[config.mk]
export PLATFORM = ihp-sg13g2
export DESIGN_NAME = regfile_sb_flat
export DESIGN_NICKNAME = d
export VERILOG_FILES = /design/src/rtl/regfile_sb_if.sv /design/src/rtl/regfile_sb.sv /design/src/flat_wrapper.sv
export SDC_FILE = /design/constraint.sdc
export NUM_CORES = 1
export LEC_CHECK = 0
export BUFFER_PORTS_ARGS = -buffer_cell sg13g2_buf_2
export CORE_MARGIN = 25
export CORE_UTILIZATION = 35
export CTS_CLUSTER_DIAMETER = 120
export DETAILED_ROUTE_END_ITERATION = 7
export PLACE_DENSITY = 0.51
export SYNTH_ARGS = -nofsm -noshare
export SYNTH_HDL_FRONTEND = slang
export SYNTH_SLANG_ARGS = --single-unit
export TNS_END_PERCENT = 50
[constraint.sdc]
create_clock -name clk -period 2.9 [get_ports clk]
set_input_delay 0.725 -clock clk [delete_from_list [all_inputs] [get_ports clk]]
set_output_delay 0.725 -clock clk [all_outputs]
set_load 0.02 [all_outputs]
[src/rtl/regfile_sb_if.sv]
// Decode/writeback bus for the register file: two read ports with busy flags,
// one writeback port, one issue port, and the pipeline flush.
interface regfile_sb_if #(
    parameter int CPU_WIDTH = 16,
    parameter int ADDR_W    = 3
);
    logic [ADDR_W-1:0]    rs1_addr;
    logic [ADDR_W-1:0]    rs2_addr;
    logic [CPU_WIDTH-1:0] rs1_data;
    logic [CPU_WIDTH-1:0] rs2_data;
    logic                 rs1_busy;
    logic                 rs2_busy;
    logic                 wr_en;
    logic [ADDR_W-1:0]    wr_addr;
    logic [CPU_WIDTH-1:0] wr_data;
    logic                 iss_en;
    logic [ADDR_W-1:0]    iss_addr;
    logic                 flush;
    logic [ADDR_W:0]      busy_cnt;

    modport master (
        output rs1_addr, rs2_addr, wr_en, wr_addr, wr_data, iss_en, iss_addr, flush,
        input  rs1_data, rs2_data, rs1_busy, rs2_busy, busy_cnt
    );

    modport slave (
        input  rs1_addr, rs2_addr, wr_en, wr_addr, wr_data, iss_en, iss_addr, flush,
        output rs1_data, rs2_data, rs1_busy, rs2_busy, busy_cnt
    );
endinterface

[src/rtl/regfile_sb.sv]
// Register file with writeback-to-read bypass and a per-register busy
// scoreboard (with running count) so decode can stall on RAW hazards.
module regfile_sb #(
    parameter int CPU_WIDTH = 16,
    parameter int ADDR_W    = 3,
    parameter int ZERO_REG  = 1
) (
    input  logic         clk,
    input  logic         rst,
    regfile_sb_if.slave  bus
);
    localparam int DEPTH = 1 << ADDR_W;

    logic [CPU_WIDTH-1:0] rf_reg [DEPTH];
    logic [DEPTH-1:0]     busy_reg;
    logic [DEPTH-1:0]     busy_next;
    logic [ADDR_W:0]      busy_cnt_reg;
    logic [ADDR_W:0]      busy_cnt_next;
    logic                 wr_ok;
    logic                 iss_ok;

    assign wr_ok  = bus.wr_en  && !((ZERO_REG != 0) && (bus.wr_addr  == '0));
    assign iss_ok = bus.iss_en && !((ZERO_REG != 0) && (bus.iss_addr == '0));

    genvar gi;
    generate
        for (gi = 0; gi < DEPTH; gi++) begin : g_reg
            localparam logic [ADDR_W-1:0] IDX = ADDR_W'(gi);

            always_ff @(posedge clk or posedge rst) begin
                if (rst) begin
                    rf_reg[gi] <= '0;
                end else if (wr_ok && (bus.wr_addr == IDX)) begin
                    rf_reg[gi] <= bus.wr_data;
                end
            end

            // Priority flush < writeback clear < issue set: a same-cycle issue
            // always leaves the bit set because it names a newer producer.
            assign busy_next[gi] = (iss_ok && (bus.iss_addr == IDX)) |
                                   (busy_reg[gi] & ~bus.flush &
                                    ~(bus.wr_en && (bus.wr_addr == IDX)));
        end
    endgenerate

    always_comb begin
        busy_cnt_next = '0;
        for (int i = 0; i < DEPTH; i++) begin
            busy_cnt_next = busy_cnt_next + (ADDR_W + 1)'(busy_next[i]);
        end
    end

    always_ff @(posedge clk or posedge rst) begin
        if (rst) begin
            busy_reg     <= '0;
            busy_cnt_reg <= '0;
        end else begin
            busy_reg     <= busy_next;
            busy_cnt_reg <= busy_cnt_next;
        end
    end

    assign bus.busy_cnt = busy_cnt_reg;

    always_comb begin
        bus.rs1_data = rf_reg[bus.rs1_addr];
        bus.rs1_busy = busy_reg[bus.rs1_addr];
        if ((ZERO_REG != 0) && (bus.rs1_addr == '0)) begin
            bus.rs1_data = '0;
            bus.rs1_busy = 1'b0;
        end else if (bus.wr_en && (bus.wr_addr == bus.rs1_addr)) begin
            bus.rs1_data = bus.wr_data;
            bus.rs1_busy = 1'b0;
        end
    end

    always_comb begin
        bus.rs2_data = rf_reg[bus.rs2_addr];
        bus.rs2_busy = busy_reg[bus.rs2_addr];
        if ((ZERO_REG != 0) && (bus.rs2_addr == '0)) begin
            bus.rs2_data = '0;
            bus.rs2_busy = 1'b0;
        end else if (bus.wr_en && (bus.wr_addr == bus.rs2_addr)) begin
            bus.rs2_data = bus.wr_data;
            bus.rs2_busy = 1'b0;
        end
    end
endmodule
[src/flat_wrapper.sv]
// flat-port wrapper written by rule: the top's interface ports become plain ports
module regfile_sb_flat 
#(
    parameter int CPU_WIDTH = 16,
    parameter int ADDR_W    = 3,
    parameter int ZERO_REG  = 1
)
  (clk, rst, bus_rs1_addr, bus_rs2_addr, bus_wr_en, bus_wr_addr, bus_wr_data, bus_iss_en, bus_iss_addr, bus_flush, bus_rs1_data, bus_rs2_data, bus_rs1_busy, bus_rs2_busy, bus_busy_cnt);
  regfile_sb_if #(.CPU_WIDTH(CPU_WIDTH), .ADDR_W(ADDR_W)) bus_i ();
  input  logic clk;
  input  logic rst;
  input wire logic [$bits(bus_i.rs1_addr)-1:0] bus_rs1_addr;
  input wire logic [$bits(bus_i.rs2_addr)-1:0] bus_rs2_addr;
  input wire logic [$bits(bus_i.wr_en)-1:0] bus_wr_en;
  input wire logic [$bits(bus_i.wr_addr)-1:0] bus_wr_addr;
  input wire logic [$bits(bus_i.wr_data)-1:0] bus_wr_data;
  input wire logic [$bits(bus_i.iss_en)-1:0] bus_iss_en;
  input wire logic [$bits(bus_i.iss_addr)-1:0] bus_iss_addr;
  input wire logic [$bits(bus_i.flush)-1:0] bus_flush;
  output wire logic [$bits(bus_i.rs1_data)-1:0] bus_rs1_data;
  output wire logic [$bits(bus_i.rs2_data)-1:0] bus_rs2_data;
  output wire logic [$bits(bus_i.rs1_busy)-1:0] bus_rs1_busy;
  output wire logic [$bits(bus_i.rs2_busy)-1:0] bus_rs2_busy;
  output wire logic [$bits(bus_i.busy_cnt)-1:0] bus_busy_cnt;
  assign bus_i.rs1_addr = bus_rs1_addr;
  assign bus_i.rs2_addr = bus_rs2_addr;
  assign bus_i.wr_en = bus_wr_en;
  assign bus_i.wr_addr = bus_wr_addr;
  assign bus_i.wr_data = bus_wr_data;
  assign bus_i.iss_en = bus_iss_en;
  assign bus_i.iss_addr = bus_iss_addr;
  assign bus_i.flush = bus_flush;
  assign bus_rs1_data = bus_i.rs1_data;
  assign bus_rs2_data = bus_i.rs2_data;
  assign bus_rs1_busy = bus_i.rs1_busy;
  assign bus_rs2_busy = bus_i.rs2_busy;
  assign bus_busy_cnt = bus_i.busy_cnt;
  regfile_sb #(.CPU_WIDTH(CPU_WIDTH), .ADDR_W(ADDR_W), .ZERO_REG(ZERO_REG)) u_core (.clk(clk), .rst(rst), .bus(bus_i));
endmodule
==> results of run 1 <==
==> cells by family after synthesis <==
family | Yosys count
xor+xnor | 12
compound gates | 117
simple gates | 158
flops | 124
mux | 182
buf+inv | 84
==> cells in the final DEF (no fill, tap or decap), drive strengths merged, types with 3 or more instances in the layout <==
master,netlist,routed
buf,78,225
mux2,146,146
dfrbpq,124,124
nor2,45,45
a21oi,43,43
mux4,36,36
o21ai,30,30
nor2b,28,28
nand2,24,24
a22oi,20,20
nor3,20,20
a221oi,19,19
nand2b,13,13
xnor2,10,10
nand3,10,10
inv,6,10
and2,6,6
a21o,5,5
and4,3,3
==> metrics by stage <==
stage / setup WS, ps / instance area (um^2)
2_1_floorplan: 241 / 13600
4_1_cts: 169 / 15900
3_5_place_dp: 171 / 14400
3_3_place_gp: 174 / 14400
6_report: 186 / 15900
5_1_grt: 86.5 / 15900
==> power by group through the flow <==
| stage | clock network (W) | registers, W | logic (W) |
|---|---|---|---|
| global route | 0.00241 | 0.00296 | 0.000951 |
| floorplan | 0 | 0.00288 | 0.000649 |
| global placement | 0 | 0.00293 | 0.000870 |
| detailed placement | 0 | 0.00294 | 0.000875 |
| finish | 0.00230 | 0.00293 | 0.000873 |
| CTS | 0.00232 | 0.00293 | 0.000882 |
==> routing by layer <==
| metal | up-vias | share of wire | global-route usage |
|---|---|---|---|
| Metal4 | 2 | 0.023 | 0 |
| Metal5 | - | 0.00037 | 0 |
| Metal1 | 2910 | - | - |
| Metal3 | 116 | 0.47 | 0.119 |
| Metal2 | 2781 | 0.51 | 0.164 |
==> worst max-delay path by stage <==
stage / start / to / slack [ps] / depth (start not counted)
final: bus_rs1_addr[2] / bus_rs1_data[15] / 190 / 8
after global routing: bus_rs1_addr[2] / bus_rs1_data[15] / 90 / 8
after CTS: bus_rs1_addr[2] / bus_rs1_data[15] / 170 / 8
after detailed placement: bus_rs1_addr[2] / bus_rs1_data[15] / 170 / 8
after global placement: bus_rs1_addr[0] / bus_rs1_data[15] / 170 / 9
after floorplan: bus_rs2_addr[0] / bus_rs2_data[6] / 240 / 7
==> area by class of cell <==
type                    instances  share of cell area
clock buffers                  49              0.0947
clock inverters                 4             0.00137
inverters                       6             0.00251
multi-input cells             469               0.428
flip-flops and latches        124               0.382
repair buffers                176              0.0907
==> critical path, cell delays in order <==
cell and delay [ps]:
buf_2 130, buf_2 160, xnor2_1 120, o21ai_1 80
o21ai_1 200, buf_1 270, o21ai_1 170, buf_2 140
==> run metrics, run 1 <==
main area contributors after synthesis dfrbpq_1, mux2_1, mux4_1; max-fanout violation count 1; max FFs per register 112; Syn Inst Count 677; final setup TNS 0 ps; Clock Skews 1.14 ps; clock buffer depth 3; most instantiated cells after synthesis mux2_1, dfrbpq_1, buf_1; CP endpoint kind primary output; status finished, violations left; Sw Pwr 0.00124 W; drt pass-1 iters 4; mux cell area share after synthesis 0.297; GRT Total Usage 0.0696; Final Hold Vio Count 0; Synth warnings 1; vias in the first global route 6293; top_reg_cell synth dfrbpq_1; clock power share 0.377; Tap Count 0; grt total ovfl 0; dpl cells 775; power consumption 0.00610 W; ant diodes 0; final core utilization 0.420; power per standard cell area 384 nW/um^2; Die W 247 um; unrepaired setup endpoints after global routing no; Layout Nets 859; ratio of cells with drive above 1 in the final layout 0.174; Crit path required time 2170 ps; post-synthesis simple-gate area fraction 0.102; worst-path maximum fanout 8; worst slew pin tran 541 ps; post-synthesis cell type count 32; CTS buffer count 49; switching share of power 0.203; Compound-Gate Fraction of Synth Area 0.0907; largest family of logic cells by synthesized area multiplexers; CTS clk-pin slew, worst paths 20 ps; combinational group share of total power 0.143; R2R Setup Slk 1340 ps; WHS Endpoint u_core.rf_reg[47]; DR iter-0 viols 292; Final Hold Slack 329 ps; syn_area_per_cell 20.0 um^2; Cell Area, Synth 13600 um^2; residual DRC count 0; final setup fails 0; r2r startpoint u_core.busy_reg[1]; Port-buffer cells 70; DRT Wirelength 32100 um; Worst R2R End u_core.bus.busy_cnt[2]; Reg2Reg Depth 9; antenna-violating nets left 0; Die Ht 247 um; filler cell count 2268; hold path cells 1; Vias/cell 7.02; WL Metal4 740 um; clock sinks 124; xor/xnor share of the synthesized area 0.0129; period utilisation layout 0.936; fin. max-slew vios 0; first-pass GRT wire length 48100 um; die area 60900 um^2; Root Driver buf_8; postcts setup bufs 0; post-DP HPWL 24300 um; area occupied by multi-input gates 6800 um^2; most common cell in the netlist mux2_1; H-tree depth 5; DRT Metal2 WL 16400 um; Worst-Skew Late Latency 360 ps; MaxCap Viol Count 0; Storage cell area 6070 um^2; Final GP Congestion 0.525; share of the synthesized area in the top cell type 0.448; type of the tightest min-delay check reg -> reg; Layout Cells excl Fill 828; FMAX 0.368 GHz; placeable core area 37800 um^2; Area Growth Syn to Fin 17.2%; Setup Crit Path Kind in -> out; Cell Rows 51; failing checks fanout limit; Metal3 Wirelength 15000 um; Reg power frac 0.480; Resized cells post-CTS 0; max_slew headroom 0.784; I/O pin cnt 71; static leakage 1480 nW; CTS tree built; Crit path arrival time 1990 ps; Hold Path Origin u_core.rf_reg[47]; hold_buf cts 0; initial antenna violation count 0; DR vias 5809; Synth area leader dfrbpq_1; Final min period 2710 ps; worst vdd ir 3.78 mV; Synth Register Bits 124; routed len/inst 38.8 um; Seq/Total Area, Yosys 0.448; Worst Setup Start Kind input port; pin count of the biggest net entering global routing 17; syn nets 710; Int Power 0.00486 W; initial core utilization 0.358
No activity file was read; power rests on OpenSTA's default activity.
==> run 2, diff against run 1 <==
- PLACE_DENSITY: 0.51 -> 0.53
==> run 2 against run 1 <==
The run still ends with fanout limit unresolved. Sequential share of layout area fell by 0.070 points. Die area is the same. Global-route usage decreased by 0.080 points. Non-clock buffer count rose by 2. Clock-buffer cell count did not move. Largest cell class unchanged. Cell count increased by 0.24%. Fmax decreased by 1.5%. Register-to-register slack worse by 20 ps. Routed wire length is 0.78% lower. Combinational power rose by 0.9%. Core utilization grew 0.077 points. Flip-flop and latch count unchanged.
==> run metrics, run 2 (synthesized netlist as in run 1, its figures left out) <==
CTS tree built; final setup TNS 0 ps; Final GP Congestion 0.531; Cell Rows 51; final core utilization 0.420; status finished, violations left; Layout Nets 861; pin count of the biggest net entering global routing 17; fin. max-slew vios 0; Setup Crit Path Kind in -> out; worst-path maximum fanout 8; filler cell count 2257; postcts setup bufs 2; DR iter-0 viols 352; Final Hold Slack 328 ps; CP endpoint kind primary output; Resized cells post-CTS 0; Root Driver buf_8; power per standard cell area 383 nW/um^2; type of the tightest min-delay check reg -> reg; Die Ht 247 um; Die W 247 um; worst vdd ir 3.78 mV; die area 60900 um^2; Final min period 2760 ps; MaxCap Viol Count 0; CTS clk-pin slew, worst paths 20 ps; static leakage 1490 nW; FMAX 0.363 GHz; ratio of cells with drive above 1 in the final layout 0.173; Area Growth Syn to Fin 17.4%; Vias/cell 7.07; failing checks fanout limit; worst setup margin 144 ps; power consumption 0.00609 W; drt pass-1 iters 4; clock buffer depth 3; DRT Wirelength 31800 um; period utilisation layout 0.950; ant diodes 0; post-DP HPWL 24300 um; placeable core area 37800 um^2; vias in the first global route 6218; Tap Count 0; hold_buf cts 0; CTS buffer count 49; H-tree depth 5; max-fanout violation count 1; max_slew headroom 0.840; initial antenna violation count 0; routed len/inst 38.4 um; grt total ovfl 0; clock sinks 124; area occupied by multi-input gates 6800 um^2; DR vias 5869; GRT Total Usage 0.0688; first-pass GRT wire length 47500 um; unrepaired setup endpoints after global routing no; worst slew pin tran 402 ps; Crit path required time 2170 ps; residual DRC count 0; Storage cell area 6070 um^2; DP Worst Slack -20.8 ps; I/O pin cnt 71; Port-buffer cells 70; Worst-Skew Late Latency 360 ps; final setup fails 0; Final Hold Vio Count 0; Worst Setup Start Kind input port; max FFs per register 112; Clock Skews 1.53 ps; initial core utilization 0.358; commonest non-fill, non-tap cells in the layout mux2_1, dfrbpq_1, buf_1, buf_2, nor2_1; Crit path arrival time 2030 ps; commonest non-fill, non-tap cell in the layout mux2_1; antenna-violating nets left 0
==> run 2: path summary, 6_finish.rpt <==
kind | from | endpoint | cells past startpoint | slack [ps]
setup / recovery | bus_rs1_addr[0] | bus_rs1_data[1] | 9 | 140
hold / removal | u_core.rf_reg[63] | u_core.rf_reg[63] | 1 | 330
setup reg to reg | u_core.busy_reg[1] | u_core.bus.busy_cnt[2] | 9 | 1320
hold reg to reg | u_core.rf_reg[63] | u_core.rf_reg[63] | 1 | 330
max in group asynchronous | rst | u_core.rf_reg[38] | 5 | 1450
min in group asynchronous | rst | u_core.rf_reg[33] | 2 | 660
==> run 2: worst max-delay path: stages <==
cell	delay, ps
buf_2	140
nor2b_1	160
buf_1	210
buf_1	250
a22oi_1	130
nor2_1	90
a21oi_1	60
o21ai_1	130
buf_2	140
==> run 2: where the power goes <==
group	total [W]	internal, W	switching (W)
clock network	0.00229	0.00164	0.000652
registers	0.00292	0.00275	0.000172
logic	0.000881	0.000481	0.000400
==> run 2: final cells by class <==
| type | count | share of cell area |
|---|---|---|
| Clock buffer | 49 | 0.0945 |
| Multi-Input combinational cell | 469 | 0.428 |
| Timing Repair Buffer | 178 | 0.0923 |
| Inverter | 6 | 0.00251 |
| Sequential cell | 124 | 0.382 |
| Clock inverter | 4 | 0.00137 |
==> run 2: metrics by stage <==
step	cell area [um^2]	cells
2_1_floorplan	13600	677
3_3_place_gp	14400	775
3_5_place_dp	14400	775
4_1_cts	15900	830
5_1_grt	15900	830
6_report	15900	830
==> run 2: routing by layer <==
| metal | vias up | track usage | routed length (um) |
|---|---|---|---|
| Metal1 | 2915 | - | - |
| Metal2 | 2843 | 0.162 | 16000 |
| Metal3 | 111 | 0.116 | 14900 |
| Metal4 | 0 | 0.00261 | 918 |
| Metal5 | - | 0 | 0 |
==> run 3, diff against run 2 <==
- CORE_ASPECT_RATIO: not set -> 0.5
- CORE_UTILIZATION: 35 -> 30
- PLACE_DENSITY: 0.53 -> 0.47
==> run 3 against run 2 <==
The run still ends with fanout limit unresolved. Sequential power barely moved. Cell count down 0.60%. Worst setup slack better by 61 ps. Clock-buffer cell count stayed put. Die area increased by 15%. Via count is 2.5% lower. Routed wire length rose by 2.9%. Largest power group is now clock.
==> run metrics, run 3 (synthesized netlist as in run 1, its figures left out) <==
CP Cell Sequence buf_2, buf_1, buf_1, buf_1, mux4_1, a21oi_1, o21ai_1, buf_2; MaxCap Viol Count 0; commonest non-fill, non-tap cells in the layout mux2_1, dfrbpq_1, buf_2, buf_1, buf_16; worst-path maximum fanout 8; ant diodes 0; Tap Count 0; Top delay family on crit path buffers and inverters; DR vias 5724; routed len/inst 39.7 um; failing checks fanout limit; type of the tightest min-delay check reg -> reg; cell repeated most along the worst path buf_1; critical path's slowest cell buf_1; initial antenna violation count 0; power per standard cell area 426 nW/um^2; initial core utilization 0.306; DP Worst Slack 196 ps; max-fanout violation count 1; static leakage 1860 nW; Hold Path Origin u_core.rf_reg[52]; final setup TNS 0 ps; worst setup margin 205 ps; WHS Endpoint u_core.rf_reg[52]; r2r startpoint u_core.busy_reg[2]; H-tree depth 5; max FFs per register 112; R2R Setup Slk 1340 ps; first-pass GRT wire length 49300 um; final setup fails 0; Layout Nets 856; Die W 351 um; Vias/cell 6.94; CP endpoint kind primary output; post-DP HPWL 24500 um; Area Growth Syn to Fin 22.4%; Die Ht 200 um; Crit path required time 2170 ps; filler cell count 2691; Resized cells post-CTS 0; worst slew pin tran 408 ps; Worst-Skew Late Latency 280 ps; pin count of the biggest net entering global routing 17; CTS clk-pin slew, worst paths 20 ps; ratio of cells with drive above 1 in the final layout 0.181; hold_buf cts 0; commonest non-fill, non-tap cell in the layout mux2_1; Final GP Congestion 0.462; Reg2Reg Depth 11; Clock Skews 3.97 ps; unrepaired setup endpoints after global routing no; grt total ovfl 0; Worst Path Buf+Inv 5; clock sinks 124; Crit path arrival time 1970 ps; residual DRC count 0; max_slew headroom 0.837; CTS tree built; I/O pin cnt 71; DRT Wirelength 32800 um; Final min period 2690 ps; Worst Setup Start Kind input port; period utilisation layout 0.929; DR iter-0 viols 314; Worst R2R End u_core.bus.busy_cnt[2]; Setup Crit Path Kind in -> out; Cell Rows 39; Root Driver buf_16; status finished, violations left; GRT Total Usage 0.0619; placeable core area 44200 um^2; clock buffer depth 3; Slowest Stage Delay on Critical Path 230 ps; antenna-violating nets left 0; die area 70200 um^2; worst vdd ir 4.57 mV; hold path cells 1; drt pass-1 iters 4; FMAX 0.371 GHz; Port-buffer cells 70; Final Hold Vio Count 0; CTS buffer count 49; fin. max-slew vios 0; postcts setup bufs 0; vias in the first global route 6294; Final Hold Slack 326 ps
run 3: cell count changes in the layout (fill, tap and decap cells not counted):
cell	change
buf_8	-34
buf_1	-10
buf_2	+6
buf_16	+33
run 3: final cells by class:
| cell class | count | area, um^2 | share of cell area |
|---|---|---|---|
| multi-input combinational | 469 | 6800 | 0.410 |
| sequential | 124 | 6070 | 0.366 |
| clock buffer | 49 | 2220 | 0.134 |
| timing repair buffer | 173 | 1430 | 0.0861 |
| inverter | 6 | 39.9 | 0.00241 |
| clock inverter | 4 | 21.8 | 0.00131 |
run 3: metrics by stage:
| step | util | power (W) | area [um^2] | cells |
|---|---|---|---|---|
| CTS | 0.375 | 0.00709 | 16600 | 825 |
| global placement | 0.324 | 0.00382 | 14300 | 772 |
| detailed placement | 0.324 | 0.00382 | 14300 | 772 |
| finish | 0.375 | 0.00707 | 16600 | 825 |
| global route | 0.375 | 0.00729 | 16600 | 825 |
| floorplan | - | 0.00353 | 13600 | 677 |
run 3: how the worst max path moves through the flow:
stage                          from          endpoint  cells past startpoint
finish              bus_rs1_addr[2]  bus_rs1_data[11]                      8
detailed placement  bus_rs1_addr[2]  bus_rs1_data[11]                      8
floorplan           bus_rs2_addr[0]   bus_rs2_data[6]                      7
CTS                 bus_rs1_addr[2]  bus_rs1_data[11]                      8
global placement    bus_rs1_addr[2]  bus_rs1_data[11]                      8
global route        bus_rs1_addr[2]  bus_rs1_data[10]                      9
run 3: where the power goes:
group          switching, W  internal, W  total [W]
registers          0.000177      0.00275    0.00293
logic              0.000398     0.000479   0.000877
clock network      0.000819      0.00245    0.00327
run 3: routing by layer:
metal   GRT usage  wire (um)  up-vias
Metal3     0.0978      14200       77
Metal2      0.156      18000     2742
Metal4          0        545        0
Metal1          -          -     2905
Metal5          0          0        -
